File: config.mk
export PLATFORM = asap7
export DESIGN_NAME = mix_sequencer
export DESIGN_NICKNAME = d
export VERILOG_FILES = /design/src/rtl/mix_sequencer.sv
export SDC_FILE = /design/constraint.sdc
export NUM_CORES = 1
export LEC_CHECK = 0
export ABC_AREA = 1
export BUFFER_PORTS_ARGS = -buffer_cell BUFx2_ASAP7_75t_R
export CAP_MARGIN = 20
export CORE_ASPECT_RATIO = 1.25
export CORE_MARGIN = 0.75
export CORE_UTILIZATION = 50
export CORNER = BC
export CTS_BUF_LIST = BUFx16f_ASAP7_75t_R
export DETAILED_ROUTE_END_ITERATION = 10
export HOLD_SLACK_MARGIN = 15.0
export MAX_ROUTING_LAYER = M5
export PLACE_DENSITY_LB_ADDON = 0.1
export SETUP_SLACK_MARGIN = 50.0
export SYNTH_ARGS = -nofsm -noshare
export SYNTH_HDL_FRONTEND = slang
export SYNTH_SLANG_ARGS = --single-unit
File: constraint.sdc
# times in ps, capacitances in fF
create_clock -name clk -period 1360 [get_ports clk]
set_input_delay 272 -clock clk [delete_from_list [all_inputs] [get_ports clk]]
set_output_delay 272 -clock clk [all_outputs]
set_load 3 [all_outputs]
File: src/rtl/mix_sequencer.sv
// Six-channel time-multiplexed mixer: one shared 8x8 multiplier/accumulator,
// optional per-channel gain slew limiting, fixed 7-cycle frame latency.
module mix_sequencer #(
  parameter int RAMP_STEP = 4
) (
  input  logic        clk,
  input  logic        rst_n,
  input  logic        sample_tick,
  input  logic [47:0] wave_in,
  input  logic [47:0] gain_in,
  output logic [7:0]  mixed_out,
  output logic        mix_valid,
  output logic        busy,
  output logic        overrun
);
  localparam logic [1:0] IDLE   = 2'd0;
  localparam logic [1:0] ACCUM  = 2'd1;
  localparam logic [1:0] OUTPUT = 2'd2;

  logic [1:0]      state_q, state_d;
  logic [2:0]      ch_q, ch_d;
  logic [18:0]     acc_q, acc_d;
  logic [5:0][7:0] wave_cap_q, wave_cap_d;
  logic [7:0]      mixed_out_q, mixed_out_d;
  logic            mix_valid_q, mix_valid_d;
  logic            overrun_q, overrun_d;

  logic [5:0][7:0] gain_tgt;
  logic [7:0]      w_sel, g_sel;
  logic [15:0]     prod;
  logic [18:0]     acc_sum;
  logic [10:0]     acc_shr;
  logic            accum_en;

  assign gain_tgt = gain_in;
  assign w_sel    = wave_cap_q[ch_q];
  assign prod     = w_sel * g_sel;
  assign acc_sum  = acc_q + 19'(prod);
  assign acc_shr  = acc_sum[18:8];
  assign accum_en = (state_q == ACCUM);

  generate
    if (RAMP_STEP == 0) begin : g_live
      assign g_sel = gain_tgt[ch_q];
    end else begin : g_ramp
      localparam logic [8:0] STEP = 9'(RAMP_STEP);
      logic [5:0][7:0] gain_cur_q, gain_cur_d;
      logic [7:0]      tgt;
      logic [8:0]      up_gap, dn_gap;

      assign tgt    = gain_tgt[ch_q];
      // The frame uses the pre-update gain; the step lands for the next frame.
      assign g_sel  = gain_cur_q[ch_q];
      assign up_gap = {1'b0, tgt} - {1'b0, g_sel};
      assign dn_gap = {1'b0, g_sel} - {1'b0, tgt};

      always_comb begin
        gain_cur_d = gain_cur_q;
        if (accum_en) begin
          if (tgt >= g_sel)
            gain_cur_d[ch_q] = (up_gap <= STEP) ? tgt : g_sel + 8'(RAMP_STEP);
          else
            gain_cur_d[ch_q] = (dn_gap <= STEP) ? tgt : g_sel - 8'(RAMP_STEP);
        end
      end

      always_ff @(posedge clk or negedge rst_n) begin
        if (!rst_n) gain_cur_q <= '0;
        else        gain_cur_q <= gain_cur_d;
      end
    end
  endgenerate

  always_comb begin
    state_d     = state_q;
    ch_d        = ch_q;
    acc_d       = acc_q;
    wave_cap_d  = wave_cap_q;
    mixed_out_d = mixed_out_q;
    mix_valid_d = 1'b0;
    overrun_d   = 1'b0;
    case (state_q)
      IDLE: begin
        if (sample_tick) begin
          wave_cap_d = wave_in;
          acc_d      = '0;
          ch_d       = '0;
          state_d    = ACCUM;
        end
      end
      ACCUM: begin
        overrun_d = sample_tick;
        acc_d     = acc_sum;
        ch_d      = ch_q + 3'd1;
        // Result is registered as the last product lands, so mix_valid is
        // high during OUTPUT, the 7th busy cycle.
        if (ch_q == 3'd5) begin
          state_d     = OUTPUT;
          mixed_out_d = (|acc_shr[10:8]) ? 8'hFF : acc_shr[7:0];
          mix_valid_d = 1'b1;
        end
      end
      OUTPUT: begin
        overrun_d = sample_tick;
        state_d   = IDLE;
      end
      default: state_d = IDLE;
    endcase
  end

  always_ff @(posedge clk or negedge rst_n) begin
    if (!rst_n) begin
      state_q     <= IDLE;
      ch_q        <= '0;
      acc_q       <= '0;
      wave_cap_q  <= '0;
      mixed_out_q <= '0;
      mix_valid_q <= 1'b0;
      overrun_q   <= 1'b0;
    end else begin
      state_q     <= state_d;
      ch_q        <= ch_d;
      acc_q       <= acc_d;
      wave_cap_q  <= wave_cap_d;
      mixed_out_q <= mixed_out_d;
      mix_valid_q <= mix_valid_d;
      overrun_q   <= overrun_d;
    end
  end

  assign mixed_out = mixed_out_q;
  assign mix_valid = mix_valid_q;
  assign busy      = (state_q != IDLE);
  assign overrun   = overrun_q;
endmodule

==> summary.txt, run 1 <==
Clock network
  • CTS tree: done
  • Clock buffer depth: 2
  • Hold buffers post-CTS: 0
  • Clock latency on the worst-skew pair: 51 ps
  • Root Buffer: BUFx16f
  • CTS sink count: 130
  • Clock slew at reported path FFs: 10 ps
  • Setup bufs post-CTS: 0
  • CTS buffer count: 17
  • Post-CTS resize count: 0
  • H-Tree Depth: 4

Worst setup path
  • CP Class: register to register
  • Crit path max fanout: 38
  • Cell family with most CP delay: compound AO/OA/AOI/OAI gates
  • Buffers and inverters on the worst path: 5
  • CP peak stage delay: 65 ps
  • Startpoint Class: register
  • CP Capture Type: register
  • Most used cell, CP: AOI21x1
  • Arr. time, crit path: 810 ps
  • CP required: 1397 ps
  • Crit-path slowest cell: FAx1

STA
  • RSZ-0062 raised after global routing: false
  • Final worst slack: 587 ps
  • Slew HR: 39.1%
  • Crit share post-route: 56.8%
  • Fin. Hold Viols: 0
  • Skew final: 7.74 ps
  • Fin crit period: 773 ps
  • Fmax: 1290 MHz
  • Endpoints failing setup: 0
  • Max Slew Vio Count: 0
  • Final TNS setup: 0 ps
  • Worst-margin pin slew: 195 ps

Die
  • Starting Density: 50.9%
  • Top Ports: 110
  • Row Count: 75
  • Die Y: 22.1 um
  • Die area: 396 um2
  • Core Footprint: 332 um2
  • Die width: 17.9 um

Finish
  • Final Non-Filler Cells: 1724
  • Share of layout cells above drive strength 1: 21.6%
  • Layout area overhead: 11.7%
  • Fin nets: 1706
  • ANT cells: 0
  • Register area: 49.3 um2
  • Fill cell count: 1843
  • Multi-input logic area: 104 um2

Synthesis
  • Yosys warnings: 1
  • Simple-gate share of the synthesized area: 26.7%
  • Seq/Total Area, Yosys: 29.2%
  • Unique masters post-synth: 41
  • Largest area contributor in the netlist: DFFASRHQNx1
  • Largest family of logic cells by synthesized area: simple AND/OR/NAND/NOR gates
  • Compound-Gate Fraction of Synth Area: 24.3%
  • Mapped Avg Cell Area: 0.124 um2
  • Synth Register Bits: 130
  • Yosys top cell area share: 29.2%
  • Xor-xnor portion of the synthesized cell area: 4.84%
  • Adder-Cell Fraction of Synth Area: 5.51%
  • Synth area leaders: DFFASRHQNx1, NOR2x1, AOI21x1
  • Cell Area, Synth: 169 um2
  • Mapped Cells: 1363

Route
  • # DRC: 0
  • Via-per-instance ratio: 6.73
  • DRT antenna net count: 0
  • Pre-antenna DRT Iters: 4
  • DRT Wirelength: 3530 um
  • WL per Instance: 2.05 um
  • Via count: 11600
  • Initial DRC Count: 234

Global route
  • Vias in the first global route: 11000
  • GR Util All Layers: 14.6%
  • Grt total ovfl: 0
  • First-pass GRT wire length: 5670 um
  • Largest net degree at the start of global routing: 70

Outcome
  • Run status: completed

Place
  • Inst Count DP: 1693
  • GPL Wtd Cong: 0.611
  • Number of port buffers: 109
  • Post-DP HPWL: 2750 um
  • Setup Slack @ Placement: 599 ps

Flow run
  • Max-cap violations: 0

Worst hold path
  • Min-Delay Path Class: register to register
[synth_stat cells]
cell type,number
INVx1,206
NOR2x1,206
DFFASRHQNx1,130
NAND2x1,124
AOI21x1,120
AO21x1,96
OAI21x1,74
AND2x2,66
FAx1,45
XOR2x2,43
BUFx2,41
AND3x1,29
OA21x2,27
AO32x1,19
NAND3x1,15
AOI22x1,12
NOR2x2,12
INVx2,10
BUFx3,9
BUFx6f,9
OR2x2,9
NAND2x2,8
XNOR2x2,8
AO221x1,7
OAI22x1,7
NOR3x1,6
OA211x2,4
AO22x1,3
BUFx12f,3
AOI211x1,2
BUFx4f,2
OR3x1,2
AND4x1,1
INVx3,1
INVx4,1
INVx8,1
MAJx2,1
NAND3x2,1
NOR3x2,1
OR4x1,1
TIEHIx1,1
[flip-flops by register name, summed over array words and instances (netlist names)]
register	cells
acc_q	19
g_ramp.gain_cur_q	48
mixed_out	8
overrun	1
wave_cap_q	48
ch_q	3
mix_valid	1
state_q	2
[cells by family after synthesis]
kind of cell	after synthesis
other	1
adders and majority gates	46
AOI/OAI and AO/OA	371
buffers and inverters	283
and+or+nand+nor	481
DFF	130
xor gates and xnor gates	51
[worst paths after layout]
| check | depth (start not counted) | end | slack [ps] | start |
|---|---|---|---|---|
| max in group asynchronous | 2 | mixed_out[7] | 967 | rst_n |
| min reg2reg | 1 | acc_q[5] | 38 | acc_q[5] |
| min | 1 | acc_q[5] | 38 | acc_q[5] |
| max reg2reg | 28 | mixed_out[7] | 587 | ch_q[0] |
| max | 28 | mixed_out[7] | 587 | ch_q[0] |
| min in group asynchronous | 1 | wave_cap_q[35] | 241 | rst_n |
[cell usage in the layout, fill, tap and decap left out, drive strengths merged]
cell type and count:
AO21 96, AND2 66, BUF 132, MAJ 1, AO32 19, NOR3 7, INV 230, TIEHI 130
AO22 3, AOI211 2, OAI21 74, AOI22 12, OA21 27, OA211 4, NAND2 132, OR4 1
OR3 2, AND3 29, XNOR2 8, OR2 9, AO221 7, CKINVDC 3, OAI22 7, AOI21 120
NAND3 16, FA 45, DFFASRHQN 130, XOR2 43, AND4 1, NOR2 218
[layer usage]
layer	wire length, um	up-vias	track usage (%)
M1	-	4505	-
M5	74	0	2.05
M3	1920	521	24.8
M7	0	-	-
M6	0	0	-
M2	1320	6499	25.3
M4	213	74	2.26
[worst register-to-register path, delay by kind of cell (launching register included)]
family | cells | stage delay [ps]
XOR/XNOR | 2 | 55
buffers and inverters | 5 | 153
adder cells (fa/ha/maj) | 4 | 151
AND/OR/NAND/NOR | 6 | 116
flip-flops | 1 | 58
AO/OA/AOI/OAI | 11 | 229
[metrics by stage]
step                      hold WS (ps)  utilization (%)  instance area (um2)
after floorplan                   36.4                -                  175
after global placement            38.1             54.6                  181
after detailed placement          38.3             54.6                  181
after CTS                         38.6             56.8                  189
after global routing              39.6             56.8                  189
final                             38.1             56.8                  189
[layout make-up]
type	instances	area share [%]
clock inverter	14	1.02
multi-input combinational	949	54.9
clock buffer	17	2.89
timing repair buffer	115	4.49
tap	150	2.32
tie	130	3.01
sequential	130	26.1
inverter	219	5.24
Power of run 1 is not shown: default switching activity piles up to over one toggle a cycle in this logic, so the estimate is an artifact.
==> run 2: changes to the inputs <==
==> constraint.sdc (replaced) <==
# times in ps, capacitances in fF
create_clock -name clk -period 680 [get_ports clk]
set_input_delay 136 -clock clk [delete_from_list [all_inputs] [get_ports clk]]
set_output_delay 136 -clock clk [all_outputs]
set_load 3 [all_outputs]
==> summary.txt, run 2 (same netlist as run 1, synthesis figures left out) <==
Worst setup path
  • CP required: 710 ps
  • Crit-path slowest cell: DFFASRHQNx1
  • Worst-case reg-to-reg path depth: 35
  • Crit path max fanout: 10
  • Arr. time, crit path: 655 ps
  • Startpoint Class: register
  • CP peak stage delay: 46 ps
  • CP Class: register to register
  • Most used cell, CP: AOI21x1
  • CP Capture Type: register

STA
  • Endpoints failing setup: 0
  • Fmax: 1600 MHz
  • Fin. Hold Viols: 0
  • Max Slew Vio Count: 0
  • Worst-margin pin slew: 234 ps
  • Fin crit period: 625 ps
  • Crit share post-route: 91.9%
  • RSZ-0062 raised after global routing: true
  • Skew final: 14.3 ps
  • Slew HR: 26.8%
  • Worst Hold Slack: 39.6 ps

Route
  • DRT Wirelength: 3690 um
  • Via count: 12300
  • DRT antenna net count: 0
  • WL per Instance: 2.00 um
  • Pre-antenna DRT Iters: 4
  • # DRC: 0
  • Initial DRC Count: 187
  • Via-per-instance ratio: 6.64

Die
  • Die area: 396 um2
  • Top Ports: 110
  • Die width: 17.9 um
  • Row Count: 75
  • Starting Density: 50.9%
  • Core Footprint: 332 um2
  • Die Y: 22.1 um

Global route
  • Grt total ovfl: 0
  • Vias in the first global route: 11500
  • Largest net degree at the start of global routing: 97
  • First-pass GRT wire length: 5820 um
  • GR Util All Layers: 15.0%

Finish
  • Fill cell count: 1884
  • Commonest cells after routing, fill and taps aside: NOR2x1, INVx1, DFFASRHQNx1, TIEHIx1, AOI21x1
  • Share of layout cells above drive strength 1: 28.1%
  • Multi-input logic area: 104 um2
  • Register area: 49.3 um2
  • Fin nets: 1830
  • Final core occ: 60.7%
  • Layout area overhead: 19.3%
  • Commonest non-fill, non-tap cell in the layout: NOR2x1
  • ANT cells: 0
  • Top Registers: g_ramp.gain_cur_q: 48 flops, wave_cap_q: 48 flops, acc_q: 19 flops

Outcome
  • Run status: completed

Clock network
  • Clock buffer depth: 2
  • Clock slew at reported path FFs: 9 ps
  • CTS tree: done
  • Clock latency on the worst-skew pair: 55 ps
  • CTS buffer count: 17
  • CTS sink count: 130
  • H-Tree Depth: 4
  • Root Buffer: BUFx16f

Flow run
  • Max-cap violations: 0

Worst hold path
  • Min-Delay Path Class: register to register
  • Hold Path Depth: 1

Place
  • GPL Wtd Cong: 0.617
  • Number of port buffers: 109
  • Post-DP HPWL: 2740 um
-- run 2: final timing paths --
path	from	to	slack, ps
min	acc_q[5]	acc_q[5]	40
max	ch_q[0]	mixed_out[4]	55
min in group asynchronous	rst_n	wave_cap_q[32]	86
max in group asynchronous	rst_n	mix_valid	466
min reg2reg	acc_q[5]	acc_q[5]	40
max reg2reg	ch_q[0]	mixed_out[4]	55
-- run 2: area by class of cell --
cell class	instances	area share (%)
Tie cell	130	2.82
Clock buffer	17	2.70
Inverter	219	4.95
Multi-Input combinational cell	949	51.7
Timing Repair inverter	2	0.101
Tap cell	150	2.17
Clock inverter	14	0.839
Sequential cell	130	24.4
Timing Repair Buffer	237	10.2
-- run 2: metal layers --
layer	GRT usage (%)	vias up	routed length [um]
M2	25.3	6900	1340
M5	2.90	0	109
M4	1.93	100	206
M6	-	0	0
M3	25.7	528	2030
M1	-	4749	-
M7	-	-	0
-- run 2: repair_timing --
item	CTS	global route
resized for setup	16	21
hold buffers	0	0
pin swaps	33	45
endpoints found under the setup margin	15	10
gates cloned	3	2
setup buffers	37	66
-- run 2: worst max-delay path, delay by kind of cell (launching register included) --
kind                       cells  cell delay [ps]
buffers and inverters         12              178
and+or+nand+nor                9              125
AOI/OAI and AO/OA             10              111
adders and majority gates      3              100
DFF                            1               46
xor gates and xnor gates       1               29
-- run 2: per-stage QoR --
stage / TNS [ps] / instance area, um2 / setup WS [ps] / std cells
2_1_floorplan: 0 / 175 / 30.1 / 1492
4_1_cts: 0 / 195 / 51.5 / 1780
6_report: 0 / 202 / 55.4 / 1848
3_3_place_gp: 0 / 183 / 4.60 / 1709
5_1_grt: 0 / 202 / 37.3 / 1848
3_5_place_dp: -59.5 / 183 / -8.24 / 1709
Power of run 2 is left out for the same reason.
